File: config.mk
export PLATFORM = ihp-sg13g2
export DESIGN_NAME = tpgc
export DESIGN_NICKNAME = d
export VERILOG_FILES = /design/src/rtl/tpgc.sv
export SDC_FILE = /design/constraint.sdc
export NUM_CORES = 1
export LEC_CHECK = 0
export BUFFER_PORTS_ARGS = -buffer_cell sg13g2_buf_4
export CELL_PAD_IN_SITES_DETAIL_PLACEMENT = 2
export CELL_PAD_IN_SITES_GLOBAL_PLACEMENT = 2
export CORE_MARGIN = 20
export CORE_UTILIZATION = 27
export CTS_CLUSTER_SIZE = 4
export DETAILED_ROUTE_END_ITERATION = 10
export GPL_TIMING_DRIVEN = 0
export PLACE_DENSITY_LB_ADDON = 0.1
export RECOVER_POWER = 25
export REMOVE_ABC_BUFFERS = 1
export SLEW_MARGIN = 15
export SYNTH_ARGS = -nofsm -noshare
export SYNTH_HDL_FRONTEND = slang
export SYNTH_SLANG_ARGS = --single-unit
File: constraint.sdc
create_clock -name clk -period 1.29 [get_ports clk]
set_input_delay 0.129 -clock clk [delete_from_list [all_inputs] [get_ports clk]]
set_output_delay 0.129 -clock clk [all_outputs]
set_load 0.01 [all_outputs]
File: src/rtl/tpgc.sv
// tpgc: test pattern generator for the 5-bit ripple-carry adder datapath.
// Presents eight fixed carry-chain patterns, then an endless generator sweep.
// Optional build macro: TPGC_LFSR_EN selects an 11-bit LFSR generator
// (x^11+x^9+1, period 2047); without it an 11-bit up-counter sweeps all
// 2048 {a,b,c_1} combinations.
module tpgc (
  input  logic       clk,
  input  logic       init,
  output logic [4:0] a,
  output logic [4:0] b,
  output logic       c_1
);

  localparam int unsigned OP_W  = 5;
  localparam int unsigned ST_W  = 11;
  localparam int unsigned IDX_W = 3;

`ifdef TPGC_LFSR_EN
  localparam logic [ST_W-1:0] S_START = 11'h001;
`else
  localparam logic [ST_W-1:0] S_START = 11'h000;
`endif

  typedef enum logic {
    ST_GEN = 1'b0,
    ST_DET = 1'b1
  } phase_t;

  phase_t             state;
  phase_t             state_nxt;
  logic [IDX_W-1:0]   idx;
  logic [IDX_W-1:0]   idx_nxt;
  logic [ST_W-1:0]    s;
  logic [ST_W-1:0]    s_nxt;
  logic [ST_W-1:0]    pat_nxt;

  // Generator successor function for the selected build.
  function automatic logic [ST_W-1:0] gen_next(input logic [ST_W-1:0] cur);
`ifdef TPGC_LFSR_EN
    return {cur[9:0], cur[10] ^ cur[8]};
`else
    return cur + ST_W'(1);
`endif
  endfunction

  // Fixed carry-chain patterns, packed as {a, b, c_1}.
  function automatic logic [ST_W-1:0] det_pat(input logic [IDX_W-1:0] i);
    logic [ST_W-1:0] p;
    case (i)
      3'd0:    p = {5'b00000, 5'b00000, 1'b0};
      3'd1:    p = {5'b11111, 5'b11111, 1'b1};
      3'd2:    p = {5'b11111, 5'b00000, 1'b1};
      3'd3:    p = {5'b00000, 5'b11111, 1'b1};
      3'd4:    p = {5'b10101, 5'b01010, 1'b0};
      3'd5:    p = {5'b01010, 5'b10101, 1'b1};
      3'd6:    p = {5'b11111, 5'b00001, 1'b0};
      default: p = {5'b00001, 5'b11111, 1'b0};
    endcase
    return p;
  endfunction

  // Next phase, index, generator state and output pattern.
  always_comb begin
    state_nxt = state;
    idx_nxt   = idx;
    s_nxt     = s;
    pat_nxt   = {a, b, c_1};
    if (state == ST_DET) begin
      idx_nxt = idx + IDX_W'(1);
      if (idx == IDX_W'(7)) begin
        state_nxt = ST_GEN;
        s_nxt     = S_START;
        pat_nxt   = S_START;
      end else begin
        pat_nxt = det_pat(idx_nxt);
      end
    end else begin
      s_nxt   = gen_next(s);
      pat_nxt = s_nxt;
    end
  end

  // State and output registers; init low forces pattern 0.
  always_ff @(posedge clk or negedge init) begin
    if (!init) begin
      state <= ST_DET;
      idx   <= '0;
      s     <= '0;
      a     <= '0;
      b     <= '0;
      c_1   <= 1'b0;
    end else begin
      state <= state_nxt;
      idx   <= idx_nxt;
      s     <= s_nxt;
      a     <= pat_nxt[ST_W-1 -: OP_W];
      b     <= pat_nxt[OP_W:1];
      c_1   <= pat_nxt[0];
    end
  end

endmodule

File: ihp-sg13g2_excerpts/config.mk
# From ihp-sg13g2/config.mk (excerpt)
# The design's config.mk overrides what is set with ?=.
export DONT_USE_CELLS += \
sg13g2_lgcp_1 \
sg13g2_sighold \
sg13g2_slgcp_1 \
sg13g2_dfrbp_2
export IO_PLACER_V ?= Metal2
export IO_PLACER_H ?= Metal3
export MIN_ROUTING_LAYER    ?= Metal2
export MAX_ROUTING_LAYER    ?= Metal5
File: ihp-sg13g2_excerpts/tech.lef
# From ihp-sg13g2/lef/sg13g2_tech.lef (excerpt)
LAYER Metal2
  TYPE ROUTING ;
  DIRECTION VERTICAL ;
  PITCH 0.48 ;
  WIDTH 0.20 ;
END Metal2
LAYER Metal3
  TYPE ROUTING ;
  DIRECTION HORIZONTAL ;
  PITCH 0.42 ;
  WIDTH 0.20 ;
END Metal3
LAYER Metal4
  TYPE ROUTING ;
  DIRECTION VERTICAL ;
  PITCH 0.48 ;
  WIDTH 0.20 ;
END Metal4
LAYER Metal5
  TYPE ROUTING ;
  DIRECTION HORIZONTAL ;
  PITCH 0.42 ;
  WIDTH 0.20 ;
END Metal5
# From ihp-sg13g2/lef/sg13g2_stdcell.lef (excerpt)
SITE CoreSite
  CLASS CORE ;
  SIZE 0.48 BY 3.78 ;
END CoreSite
File: ihp-sg13g2_excerpts/setRC.tcl
# From ihp-sg13g2/setRC.tcl (excerpt)
# Resistance in kohm and capacitance in pF, per um of wire. Final timing uses extracted values instead.
set_layer_rc -layer Metal2 -resistance 2.53519E-03 -capacitance 1.69121E-04
set_layer_rc -layer Metal3 -resistance 1.54329E-03 -capacitance 1.82832E-04
set_layer_rc -layer Metal4 -resistance 6.31424E-04 -capacitance 1.66454E-04
set_layer_rc -layer Metal5 -resistance 6.84051E-04 -capacitance 8.57431E-05
set_wire_rc -signal -resistance 2.07259E-03 -capacitance 1.73072E-04
set_wire_rc -clock -resistance 2.48603E-03 -capacitance 1.44812E-04
File: ihp-sg13g2_excerpts/cells.lib
/* Parts of the Liberty data used for synthesis and timing (excerpt, values as in the source).
   Cells: for some kinds of gate, the type with the most total area after synthesis of the first
   run. Some cells of the worst setup path after synthesis of the first run are included. Some of
   that path's arcs have their delay table, in full. Other cells, attributes and tables are omitted.
   */
/* ihp-sg13g2/lib/sg13g2_stdcell_typ_1p20V_25C.lib */
library (sg13g2_stdcell_typ_1p20V_25C) {
  delay_model : table_lookup;
  capacitive_load_unit (1,pf);
  leakage_power_unit : "1pW";
  time_unit : "1ns";
  voltage_unit : "1V";
  input_threshold_pct_fall : 50;
  input_threshold_pct_rise : 50;
  nom_temperature : 25;
  nom_voltage : 1.2;
  output_threshold_pct_fall : 50;
  output_threshold_pct_rise : 50;
  slew_lower_threshold_pct_fall : 20;
  slew_lower_threshold_pct_rise : 20;
  slew_upper_threshold_pct_fall : 80;
  slew_upper_threshold_pct_rise : 80;
  operating_conditions (sg13g2_stdcell_typ_1p20V_25C) {
    process : 1;
    temperature : 25;
    voltage : 1.2;
  }
  lu_table_template (TIMING_DELAY_7x7ds1) {
    variable_1 : input_net_transition;
    variable_2 : total_output_net_capacitance;
  }
  cell (sg13g2_a21oi_1) {
    area : 9.072;
    cell_leakage_power : 114.477;
    pin (Y) {
      direction : "output";
      function : "!((A1*A2)+B1)";
      timing () {
        related_pin : "A2";
        timing_sense : negative_unate;
        timing_type : combinational;
        cell_rise (TIMING_DELAY_7x7ds1) {
          index_1 ("0.0186, 0.0966, 0.174, 0.3294, 0.6408, 1.263, 2.5074");
          index_2 ("0.001, 0.0234, 0.039, 0.0648, 0.108, 0.18, 0.3");
          values ( \
            "0.0549455, 0.186451, 0.276798, 0.42621, 0.675843, 1.09195, 1.7847", \
            "0.0831245, 0.219637, 0.310125, 0.459486, 0.709508, 1.12567, 1.81979", \
            "0.100136, 0.247476, 0.338835, 0.488364, 0.738427, 1.15533, 1.84734", \
            "0.12236, 0.296557, 0.393826, 0.546295, 0.796906, 1.21322, 1.90683", \
            "0.149599, 0.375366, 0.487611, 0.654506, 0.914106, 1.33362, 2.02739", \
            "0.180584, 0.486707, 0.627909, 0.826543, 1.11728, 1.56075, 2.26428", \
            "0.221985, 0.635455, 0.826465, 1.08257, 1.43728, 1.94731, 2.70578" \
          );
        }
      }
    }
    pin (A1) {
      direction : "input";
      capacitance : 0.00301392;
    }
    pin (A2) {
      direction : "input";
      capacitance : 0.00304949;
    }
    pin (B1) {
      direction : "input";
      capacitance : 0.00287829;
    }
  }
  cell (sg13g2_buf_8) {
    area : 23.5872;
    pin (X) {
      direction : "output";
      function : "A";
      timing () {
        related_pin : "A";
        timing_sense : positive_unate;
        timing_type : combinational;
        cell_rise (TIMING_DELAY_7x7ds1) {
          index_1 ("0.0186, 0.0966, 0.174, 0.3294, 0.6408, 1.263, 2.5074");
          index_2 ("0.001, 0.1872, 0.312, 0.5184, 0.864, 1.44, 2.4");
          values ( \
            "0.0558704, 0.128711, 0.172578, 0.244419, 0.365035, 0.565099, 0.898737", \
            "0.0936785, 0.167695, 0.211413, 0.283443, 0.403843, 0.604508, 0.938082", \
            "0.118276, 0.194256, 0.23788, 0.309986, 0.430223, 0.630608, 0.964049", \
            "0.153844, 0.234287, 0.277558, 0.348997, 0.468887, 0.668695, 1.00243", \
            "0.202884, 0.292883, 0.335451, 0.406911, 0.526009, 0.725633, 1.05896", \
            "0.269509, 0.377137, 0.419155, 0.489546, 0.608051, 0.806617, 1.13888", \
            "0.359444, 0.487487, 0.536873, 0.606497, 0.725066, 0.923544, 1.25452" \
          );
        }
      }
    }
    pin (A) {
      direction : "input";
      capacitance : 0.00856578;
    }
  }
  cell (sg13g2_dfrbpq_1) {
    area : 48.9888;
    cell_leakage_power : 510.516;
    pin (Q) {
      direction : "output";
      function : "IQ";
    }
    pin (CLK) {
      direction : "input";
      capacitance : 0.00276968;
    }
    pin (D) {
      direction : "input";
      capacitance : 0.00141962;
    }
    pin (RESET_B) {
      direction : "input";
      capacitance : 0.00508666;
    }
    ff (IQ,IQN) {
      clear : "RESET_B'";
      clocked_on : "CLK";
      next_state : "D";
    }
  }
  cell (sg13g2_o21ai_1) {
    area : 9.072;
    cell_leakage_power : 126.64;
    pin (Y) {
      direction : "output";
      function : "!((A1+A2)*B1)";
    }
    pin (A1) {
      direction : "input";
      capacitance : 0.00337155;
    }
    pin (A2) {
      direction : "input";
      capacitance : 0.0033406;
    }
    pin (B1) {
      direction : "input";
      capacitance : 0.00320963;
    }
  }
  cell (sg13g2_xnor2_1) {
    area : 14.5152;
    cell_leakage_power : 194.767;
    pin (Y) {
      direction : "output";
      function : "!(A^B)";
    }
    pin (A) {
      direction : "input";
      capacitance : 0.00562179;
    }
    pin (B) {
      direction : "input";
      capacitance : 0.00508831;
    }
  }
}
# Word level (Yosys, flattened, before mapping)
# Cells that the tools add are included.
# totals
wordCells,24
regBits,26
# op_classes
addsub,2
n_eq_ne,8
muxes,7
n_reduce_logical,1
# ops
operator,n
$pmux W11 S7,1
$mux W11,4
$eq A3 B3 Y1 const B,4
$add A11 B1 Y11 const B,1
$eq A3 B2 Y1 const B,2
$add A3 B1 Y3 const B,1
$eq A3 B1 Y1 const B,1
$logic_not A3 Y1,1
$mux W1,2
$ne A2 B1 Y1 const B,1

# Logic depth before layout (Yosys ltp)
# Gate-level depths: netlist of the first run.
# logic_depth
word_depth,5
mapped_depth,6
depth_no_buf,4

# Worst setup path before layout of the first run
# No wires, ideal clock.
# synth_path
path_type,register to register
start,register s[1]
end,register a[0]
synth_period_minus_slack_ns,0.931
required_time_ns,1.167
arrival_time_ns,0.808
path_buffers,1
stages_incl_launch_ff,6
setup_slack_ns,0.359
cell_sequence,dfrbpq_1 -> and4_1 -> buf_8 -> nand3_1 -> xnor2_1 -> a21oi_1
# synth_between
elab_chain_len,2
# synth_rtl
element,line,text
start: declaration,33,logic [ST_W-1:0] s;
start signal: assignment,95,s <= s_nxt;
$add A11 B1 Y11,42,return cur + ST_W'(1);
$mux W11,68,if (state == ST_DET) begin
named net pat_nxt[6],35,logic [ST_W-1:0] pat_nxt;
end signal: assignment,96,a <= pat_nxt[ST_W-1 -: OP_W];
end: declaration,9,"output logic [4:0] a,"
# The timed path passes the listed nets, and every way through them passes these cells.
# A chain may end at the register's enable or synchronous reset.

# Final worst setup path of the first run
# layout_path
start,register s[0]
end,register a[0]
# Same word-level chain as after synthesis.

# Cells and area after synthesis of the first run, for the excerpt's cell types
# synth_cells_by_type
lib_cell,n,total_area_um2
dfrbpq_1,26,1273.7
a21oi_1,17,154.2
o21ai_1,17,154.2
xnor2_1,8,116.1
buf_8,3,70.8
other types (18),61,567.9
all cells,132,2336.9

# Worst setup path after synthesis of the first run, arc by arc
# No wires, ideal clock.
# synth_launch
path_type,register to register
launch_clock_arrival_ns,0.0000
# synth_path_arcs
lib_cell,arc,edges,input_slew_ns,load_pF,cell_delay_ns,out_arrival_ns
dfrbpq_1,CLK to Q,rise to rise,0.0000,0.0235,0.2127,0.2127
and4_1,B to X,rise to rise,0.1035,0.0087,0.1879,0.4006
buf_8,A to X,rise to rise,0.0612,0.0202,0.0841,0.4848
nand3_1,C to Y,rise to fall,0.0256,0.0133,0.1341,0.6188
xnor2_1,B to Y,fall to fall,0.1352,0.0030,0.1228,0.7416
a21oi_1,A2 to Y,fall to rise,0.0426,0.0014,0.0660,0.8076
# synth_path_end
arrival_time_ns,0.8076
required_time_ns,1.1669
setup_slack_ns,0.3592

==> impl_results.md, run 1 <==
* Metal3 GRT Util at under 10%
* Top cells by area, synth: dfrbpq_1 55%, a21oi_1 6.6%, o21ai_1 6.6%, xnor2_1 5.0%, nor2_1 3.4%
* Core area at 8050 µm²
* Placed instance count at 149
* Crit-path max FO at 8
* Arrival time worst endpoint at 1.25 ns
* Initial Utilization at 29.0%
* Die Y at approximately 130 µm
* Power per cell area at 544 nW/µm²
* Final Total Pwr at between 1 and 1.5 mW
* Worst-Skew Late Latency at 0.20 ns
* Die Footprint at approximately 18000 µm²
* Share of post-route cells with drive strength above 1 at about 14%
* Worst path bufs/invs at 1
* Status: finished clean
* Setup tns final at 0 ns
* Initial antenna violation count at 0
* Fmax at 849 MHz
* Crit. End Element: flip-flop
* Vias in the first global route at about 1200
* Final WL at 4670 µm
* Least-Margin Pin Slew at ~0.24 ns
* Max Cap Viol at 0
* IO Count at 13
* DRT iter0 DRCs at 31
* Final Instance Count excl. Fillers at 156
* Slowest CP cell: and4_1
* Syn Std Cell Area at approximately 2300 µm²
* Dominant cell type by area after synthesis: dfrbpq_1
* Fin. Hold Viols at 0
* First-pass GRT wire length at ~7500 µm
* Antenna Nets Post-Route at 0
* FP Rows at 23
* Seq cells post-synth at 26
* Post-DP HPWL at approximately 3500 µm
* Busiest grt layer: Metal2
* Taps Inserted at 0
* Syn avg cell area at 17.7 µm²
* Slew margin rel. at 90.4%
* Drt pass-1 iters at 4
* Worst R2R Setup Slack at 0.11 ns
* Final period util at ~90%
* Port Buf Inserts at 12
* Register area at 1270 µm²
* Reg-to-reg critical path startpoint: s[0]$_DFFE_PN0P_
* Num CTS Buffers at 5
* Vias at approximately 1000
* N_diodes at 0
* Clock-pin slew on the worst setup and hold paths at ~0.050 ns
* Worst VDD drop at 3.24 mV
* Crit path kind: reg2reg
* Die X at between 100 and 150 µm
* Multi-input gate area at 922 µm²
* Mapped Cells at around 130
* Largest net degree at the start of global routing at 9
* Class of the worst hold path: reg2reg
* Fin crit period at about 1.2 ns
* Metal2 Use GR at a little under 10%
* Pins over their fanout limit at 0
* Area share of the largest cell type after synthesis at a little over half
* RSZ-0062 raised after global routing: no
* Synth Warn # at 1
* Leakage at ~350 nW
* Via density at between 6 and 7
* GPL Wtd Cong at between 0.4 and 0.5
* Metal4 global-route usage at 0%
* CP delay by family, top: simple AND/OR/NAND/NOR gates
* Area Overhead vs Synth at 10.7%
* Final nets at 158
* TritonCTS clock tree: done
* Sequential fraction of the synthesis area at between 50% and 60%
* Wirelength per Cell at 29.9 µm
* Filler cells at between 500 and 600
* Yosys cell types at 23
* GRT Residual Overflow at 0
* Critical Path RT at between 1 and 1.5 ns
* CP startpoint: s[0]$_DFFE_PN0P_
* Worst Hold Launch: s[10]$_DFFE_PN0P_
* Final setup viols at 0
* Max incr delay on CP at ~0.26 ns
* H-tree depth at 2
* DRC Markers at 0
* Total track usage at 3.90%
* Final Max Slew Viols at 0
* Clock Sinks at 26
* Critical Path Source Type: flip-flop
* Cell chain of the critical path: buf_1 -> and4_1 -> nand3_1 -> xnor2_1 -> a21oi_1
* Worst clock skew at between 0.004 and 0.005 ns
* Clock tree buffer depth at 2
* Clk root buf: buf_4
* Setup Fix Bufs, Post-CTS at 0
## what timing repair did
action,4_1_cts,5_1_grt
hold buffers,0,0
gates resized for setup,2,2
setup endpoints to repair,4,3
hold endpoints to repair,0,0
## metrics by stage
stage | setup slack (ns) | utilization, % | instance area [µm²] | hold slack, ns
global placement | -0.189 | 29.8 | 2400 | 0.282
detailed placement | -0.0432 | 31.0 | 2500 | 0.303
global route | 0.0284 | 32.1 | 2590 | 0.334
CTS | 0.0514 | 32.1 | 2580 | 0.317
floorplan | 0.283 | - | 2230 | 0.226
finish | 0.112 | 32.1 | 2590 | 0.308
## layer usage
metal / share of wire, % / up-vias / wire length [µm]
Metal1: - / 523 / -
Metal2: 56 / 461 / 2640
Metal3: 43 / 2 / 2010
Metal4: 0.62 / 0 / 29
Metal5: 0 / - / 0
## cells by family (layout without fill, tap and decap cells)
family	Yosys count	count (layout)	share of synthesized area, %
buf+inv	14	38	6.06
mux	1	1	0.776
flops	26	26	54.5
simple gates	41	41	15.8
compound gates	38	38	15.4
xor+xnor	12	12	7.45
## where the power goes
group | internal [mW] | switching [mW]
sequential | 1.06 | 0
combinational | 0.00343 | 0.0115
clock | 0.148 | 0.187
total | 1.21 | 0.199
## cells in the final DEF, fill, tap and decap left out
cell,synthesis,layout
nand3b_1,1,1
inv_1,6,8
mux2_1,1,1
nand2_1,7,7
dlygate4sd2_1,0,1
a21oi_2,1,1
o21ai_1,17,17
a21o_1,2,2
a21oi_1,17,17
nand3_1,8,8
buf_1,4,9
nand2b_1,2,2
xnor2_1,8,8
dfrbpq_1,26,26
buf_2,1,4
a22oi_1,1,1
nor2_1,11,11
xor2_1,4,4
and4_1,4,4
or2_2,1,1
and2_1,4,4
nand4_1,2,2
buf_4,0,16
nor3_1,1,1
## synthesized netlist by cell type, drive strengths merged
cell type  number
and4            4
nand3           8
nand2b          2
xor2            4
a21o            2
o21ai          17
xnor2           8
nand2           7
nor3            1
mux2            1
a22oi           1
nor2           11
buf             8
nand3b          1
and2            4
dfrbpq         26
a21oi          18
inv             6
or2             1
nand4           2
## sequential cells by signal, indices dropped and copies added, names as in the netlist
name / cells
c_1: 1
a: 5
state: 1
idx: 3
b: 5
s: 11
## path summary, 6_finish.rpt
path / end / cells after the start
setup / recovery: a[0]$_DFF_PN0_ / 5
hold / removal: s[10]$_DFFE_PN0P_ / 2
setup reg to reg: a[0]$_DFF_PN0_ / 5
hold reg to reg: s[10]$_DFFE_PN0P_ / 2
max in group asynchronous: idx[0]$_DFFE_PN0P_ / 3
min in group asynchronous: s[7]$_DFFE_PN0P_ / 3
## cell type report
cell class              count  share of cell area [%]
flip-flops and latches     26                    49.2
multi-input cells          92                    35.6
repair buffers             25                    10.7
clock buffers               5                    2.81
inverters                   6                    1.26
clock inverters             2                   0.421
## tightest hold or removal path: stages, from the launching register on
cell      delay, ns
dfrbpq_1       0.19
nand2_1        0.04
o21ai_1        0.04
(Power assumes the default switching activity.)
==> run 2, diff against run 1 <==
--- a/config.mk
+++ b/config.mk
@@ -8,6 +8,7 @@
 export BUFFER_PORTS_ARGS = -buffer_cell sg13g2_buf_4
 export CELL_PAD_IN_SITES_DETAIL_PLACEMENT = 2
 export CELL_PAD_IN_SITES_GLOBAL_PLACEMENT = 2
+export CORE_ASPECT_RATIO = 0.9
 export CORE_MARGIN = 20
 export CORE_UTILIZATION = 27
 export CTS_CLUSTER_SIZE = 4
==> run 2 against run 1 <==
  * Total power is 0.11% higher
  * Cell count stayed put
  * Setup slack worse by 0.0059 ns
  * Clock-buffer cell count stayed put
  * Sequential share of layout area is 0.21 points higher
  * Clock power hardly changed
  * Core utilization is 0.33 points lower
  * Register-to-register slack hardly changed
  * Routed wire length is 1.1% lower
  * Highest routed layer unchanged
  * Worst hold slack worse by 0.036 ns
==> impl_results.md, run 2 (synthesis results as in run 1) <==
* Final nets at 158 (unchanged)
* Status: finished clean
* Reg-to-reg critical path startpoint: s[0]$_DFFE_PN0P_
* Worst-Skew Late Latency at 0.20 ns (about the same)
* Area Overhead vs Synth at 10.2%
* Die Y at 128 µm (-3.6%)
* Clock tree buffer depth at 2 (unchanged)
* Clock-pin slew on the worst setup and hold paths at 0.05 ns (about the same)
* First-pass GRT wire length at 7280 µm (-3.1%)
* Die Footprint at 17700 µm² (about the same)
* Number of flip-flops in the largest register at 11 (unchanged)
* Initial antenna violation count at 0 (unchanged)
* Crit path kind: reg2reg
* Fin. Hold Viols at 0 (unchanged)
* Commonest non-fill, non-tap cells in the layout: 26 x dfrbpq_1, 17 x a21oi_1, 17 x o21ai_1, 16 x buf_4, 12 x buf_1
* Slew margin rel. at 89.9% (-0.50 points)
* RSZ-0062 raised after global routing: no
* Worst clock skew at 0.00435 ns (-0.00000546 ns)
* Crit-path max FO at 8 (unchanged)
* Wirelength per Cell at 29.6 µm (-1.1%)
* Crit. End Element: flip-flop
* Final setup viols at 0 (unchanged)
* Least-Margin Pin Slew at 0.253 ns (+0.0125 ns)
* Via density at 6.29 (-0.41%)
* Worst VDD drop at 5.87 mV (+81%)
* Antenna Nets Post-Route at 0 (unchanged)
* Slowest CP cell: and4_1
* Vias in the first global route at 1113 (-3.8%)
* Share of post-route cells with drive strength above 1 at 12.8% (-1.3 points)
* Commonest non-fill, non-tap cell in the layout: dfrbpq_1
* Top reg by flops: s
* Die X at 138 µm (+3.8%)
* Critical Path Source Type: flip-flop
* DP Area at 2500 µm² (unchanged)
* TritonCTS clock tree: done
* Total track usage at 3.81% (-0.095 points)
* Clk root buf: buf_4
* Fin crit period at 1.18 ns (+0.00591 ns)
* Critical Path RT at 1.37 ns (about the same)
* Port Buf Inserts at 12 (unchanged)
* Clock Sinks at 26 (unchanged)
* Taps Inserted at 0 (unchanged)
* Largest net degree at the start of global routing at 9 (unchanged)
* Max Cap Viol at 0 (unchanged)
* Final Max Slew Viols at 0 (unchanged)
* Final period util at 91.8% (+0.46 points)
* Post-layout util at 31.8% (-0.33 points)
* IO Count at 13 (unchanged)
* Post-DP HPWL at 3460 µm (-1.1%)
* Vias at 982 (-0.41%)
* FP Rows at 22 (-4.3%)
* Reg-to-reg endpoint: a[0]$_DFF_PN0_
* DRC Markers at 0 (unchanged)
* H-tree depth at 2 (unchanged)
* Fmax at 845 MHz (-0.50%)
* Pins over their fanout limit at 0 (unchanged)
* Num CTS Buffers at 5 (unchanged)
* Leakage at 352 nW (+1.8%)
* Max incr delay on CP at 0.26 ns (about the same)
* GRT Residual Overflow at 0 (unchanged)
* DRT iter0 DRCs at 35 (+13%)
* Final instance area at 2580 µm² (-0.42%)
* Class of the worst hold path: in2async
* Drt pass-1 iters at 4 (unchanged)
* GPL Wtd Cong at 0.499 (+6.3%)
* Initial Utilization at 28.8% (-0.18 points)
* Reg2Reg Depth at 5 (unchanged)
* Cell chain of the critical path: buf_1 -> and4_1 -> nand3_1 -> xnor2_1 -> a21oi_1
* Arrival time worst endpoint at 1.26 ns (about the same)
* Core area at 8100 µm² (+0.61%)
* Final WL at 4620 µm (-1.1%)
* Final hold slack at 0.272 ns (-0.0358 ns)
* Power per cell area at 547 nW/µm² (+0.54%)
* Worst R2R Setup Slack at 0.11 ns (about the same)
* N_diodes at 0 (unchanged)
* Largest registers: s: 11 flops, a: 5 flops, b: 5 flops
## run 2: cell count changes in the layout (fill, tap and decap cells not counted)
cell and delta:
buf_2 -2, dlygate4sd2_1 -1, buf_1 +3
## run 2: metal layers
layer | global-route usage, % | routed length [µm] | vias up
Metal4 | 0 | 15 | 0
Metal1 | - | - | 523
Metal2 | 9.67 | 2630 | 455
Metal5 | 0 | 0 | -
Metal3 | 6.08 | 1970 | 4
## run 2: worst max path at each step
stage | endpoint | start | depth (start not counted)
2_1_floorplan | s[9]$_DFFE_PN0P_ | state$_DFF_PN1_ | 4
3_3_place_gp | s[9]$_DFFE_PN0P_ | state$_DFF_PN1_ | 4
3_5_place_dp | s[5]$_DFFE_PN0P_ | state$_DFF_PN1_ | 7
4_1_cts | s[5]$_DFFE_PN0P_ | state$_DFF_PN1_ | 7
5_1_grt | a[0]$_DFF_PN0_ | s[0]$_DFFE_PN0P_ | 5
6_report | a[0]$_DFF_PN0_ | s[0]$_DFFE_PN0P_ | 5
## run 2: final cells by class
cell class | count | area, µm²
Fill cell | 569 | 5530
Timing Repair Buffer | 25 | 265
Multi-Input combinational cell | 92 | 922
Clock inverter | 2 | 10.9
Inverter | 6 | 32.7
Sequential cell | 26 | 1270
Clock buffer | 5 | 72.6
## run 2: worst max-delay path: cells and delay by family, from the launching register on
| kind | cells | cell delay [ns] |
|---|---|---|
| xor gates and xnor gates | 1 | 0.14 |
| DFF | 1 | 0.20 |
| and+or+nand+nor | 2 | 0.48 |
| AOI/OAI and AO/OA | 1 | 0.08 |
| buffers and inverters | 1 | 0.16 |
## run 2: metrics by stage
step                setup WS [ns]  TNS, ns  std cells  power [mW]
global route             0.000359        0        156        1.45
floorplan                   0.283        0        124        1.07
global placement           -0.162   -0.863        136        1.08
finish                      0.106        0        156        1.41
detailed placement         0.0307        0        149        1.09
CTS                        0.0172        0        156        1.42
## run 2: power by group
group          internal [mW]  switching [mW]
registers               1.06               0
logic                0.00230          0.0116
clock network          0.149           0.190
total                   1.21           0.202
## run 2: repair_timing
action                                  in CTS  in global routing
resized for setup                            0                  2
hold buffers                                 0                  0
setup buffers                                0                  0
endpoints found under the setup margin       0                  6
==> run 3, diff against run 2 <==
--- a/config.mk
+++ b/config.mk
@@ -16,7 +16,6 @@
 export GPL_TIMING_DRIVEN = 0
 export PLACE_DENSITY_LB_ADDON = 0.1
 export RECOVER_POWER = 25
-export REMOVE_ABC_BUFFERS = 1
 export SLEW_MARGIN = 15
 export SYNTH_ARGS = -nofsm -noshare
 export SYNTH_HDL_FRONTEND = slang
==> run 3 against run 2 <==
  * Design area is 4.5% higher
  * Largest cell class unchanged
  * Non-clock buffer count up 11
  * Total power is 0.31% lower
  * Register-to-register slack barely moved
  * Core utilization grew 1.4 points
  * Global-route usage up 0.27 points
  * Worst hold slack gained 0.031 ns
  * Sequential share of layout area down 2.1 points
  * Setup slack improved by 0.011 ns
  * Fmax is 0.92% higher
==> impl_results.md, run 3 (synthesis results as in run 1) <==
* Status: finished clean
* DRT iter0 DRCs at 49 (+40%)
* Crit. End Element: flip-flop
* Number of flip-flops in the largest register at 11 (unchanged)
* Commonest non-fill, non-tap cells in the layout: 26 x dfrbpq_1, 21 x buf_1, 17 x a21oi_1, 17 x o21ai_1, 11 x nor2_1
* Final WL at 4840 µm (+4.9%)
* Die Y at 128 µm (unchanged)
* Taps Inserted at 0 (unchanged)
* RSZ-0062 raised after global routing: no
* Clock tree buffer depth at 2 (unchanged)
* Arrival time worst endpoint at 1.25 ns (about the same)
* Setup tns final at 0 ns (unchanged)
* Via density at 6.13 (-2.6%)
* Clock-pin slew on the worst setup and hold paths at 0.05 ns (about the same)
* Largest net degree at the start of global routing at 9 (unchanged)
* Drt pass-1 iters at 4 (unchanged)
* Final period util at 91.0% (-0.84 points)
* Num CTS Buffers at 5 (unchanged)
* Share of post-route cells with drive strength above 1 at 10.2% (-2.6 points)
* Worst-Skew Late Latency at 0.20 ns (about the same)
* Final Total Pwr at 1.40 mW (-0.31%)
* Die X at 138 µm (unchanged)
* Crit-path max FO at 8 (unchanged)
* Post-DP HPWL at 3630 µm (+5.1%)
* Power per cell area at 522 nW/µm² (-4.6%)
* GRT Residual Overflow at 0 (unchanged)
* DRC Markers at 0 (unchanged)
* Clk root buf: buf_4
* Core area at 8100 µm² (unchanged)
* Final Max Slew Viols at 0 (unchanged)
* Final Instance Count excl. Fillers at 167 (+7.1%)
* Clock Sinks at 26 (unchanged)
* Final nets at 169 (+7.0%)
* First-pass GRT wire length at 7780 µm (+6.8%)
* Leakage at 344 nW (-2.2%)
* Die Footprint at 17700 µm² (unchanged)
* Final setup viols at 0 (unchanged)
* Worst VDD drop at 2.32 mV (-61%)
* Pins over their fanout limit at 0 (unchanged)
* Fin. Hold Viols at 0 (unchanged)
* Slew margin rel. at 89.9% (about the same)
* N_diodes at 0 (unchanged)
* Cts hold-fix bufs at 0 (unchanged)
* Initial antenna violation count at 0 (unchanged)
* Antenna Nets Post-Route at 0 (unchanged)
* Least-Margin Pin Slew at 0.252 ns (-0.000961 ns)
* Initial Utilization at 28.8% (unchanged)
* Fmax at 852 MHz (+0.92%)
* Crit path kind: reg2reg
* Syn_nets at around 130
* Placed instance count at 155 (+4.0%)
* Filler cells at 562 (-1.2%)
* Commonest non-fill, non-tap cell in the layout: dfrbpq_1
* GPL Wtd Cong at 0.510 (+2.2%)
* Critical Path RT at 1.36 ns (about the same)
* Area Overhead vs Synth at 15.2%
* Wirelength per Cell at 29.0 µm (-2.0%)
* FP Rows at 22 (unchanged)
* Max Cap Viol at 0 (unchanged)
* H-tree depth at 2 (unchanged)
* Vias at 1024 (+4.3%)
* Critical Path Source Type: flip-flop
* Port Buf Inserts at 12 (unchanged)
* Total track usage at 4.08% (+0.27 points)
* TritonCTS clock tree: done
* Largest registers: s: 11 flops, a: 5 flops, b: 5 flops
* Class of the worst hold path: reg2reg
* Fin crit period at 1.17 ns (-0.0108 ns)
* IO Count at 13 (unchanged)
* Top reg by flops: s
* Register area at 1270 µm² (unchanged)
* Worst clock skew at 0.00714 ns (+0.00279 ns)
* Vias in the first global route at 1171 (+5.2%)
* Multi-input gate area at 922 µm² (unchanged)
run 3: worst max-delay path, stage by stage (launching register included):
cell,delay (ns)
dfrbpq_1,0.20
buf_8,0.08
buf_2,0.11
and4_1,0.17
buf_8,0.09
nand3_1,0.13
buf_1,0.12
nand3b_1,0.10
o21ai_1,0.05
run 3: path summary, 6_finish.rpt:
check,start,to,slack (ns),depth (start not counted)
max,s[0]$_DFFE_PN0P_,s[6]$_DFFE_PN0P_,0.12,8
max in group asynchronous,init,c_1$_DFF_PN0_,0.30,4
min reg2reg,s[10]$_DFFE_PN0P_,s[10]$_DFFE_PN0P_,0.30,2
min in group asynchronous,init,s[7]$_DFFE_PN0P_,0.39,2
max reg2reg,s[0]$_DFFE_PN0P_,s[6]$_DFFE_PN0P_,0.12,8
min,s[10]$_DFFE_PN0P_,s[10]$_DFFE_PN0P_,0.30,2
run 3: what timing repair did:
action                                  in CTS  in global routing
endpoints found under the setup margin       0                  9
resized for setup                            0                  2
setup buffers                                0                  5
run 3: through the flow:
stage	setup slack (ns)	utilization (%)	hold slack [ns]	cell area, µm²
after floorplan	0.359	-	0.226	2340
after global placement	0.173	31.0	0.286	2510
after detailed placement	0.0362	32.0	0.298	2590
after CTS	0.0162	33.0	0.286	2670
after global routing	0.0355	33.2	0.338	2690
final	0.117	33.2	0.304	2690
run 3: cell type report:
type,count,share of cell area [%]
buffer,8,4.04
multi-input combinational,92,34.2
sequential,26,47.3
clock buffer,5,2.70
clock inverter,2,0.404
timing repair buffer,28,10.1
inverter,6,1.21
run 3: layer usage:
metal	share of wire (%)	wire length (µm)	GRT usage, %	vias up
Metal4	0.47	23	0	0
Metal2	56	2690	10.4	476
Metal5	0	0	0	-
Metal1	-	-	-	542
Metal3	44	2130	6.47	6
run 3: report_power, final:
part	total [mW]	switching (mW)	internal, mW
clock	0.333	0.184	0.148
sequential	1.06	0	1.06
combinational	0.0151	0.0122	0.00297
total	1.40	0.196	1.21
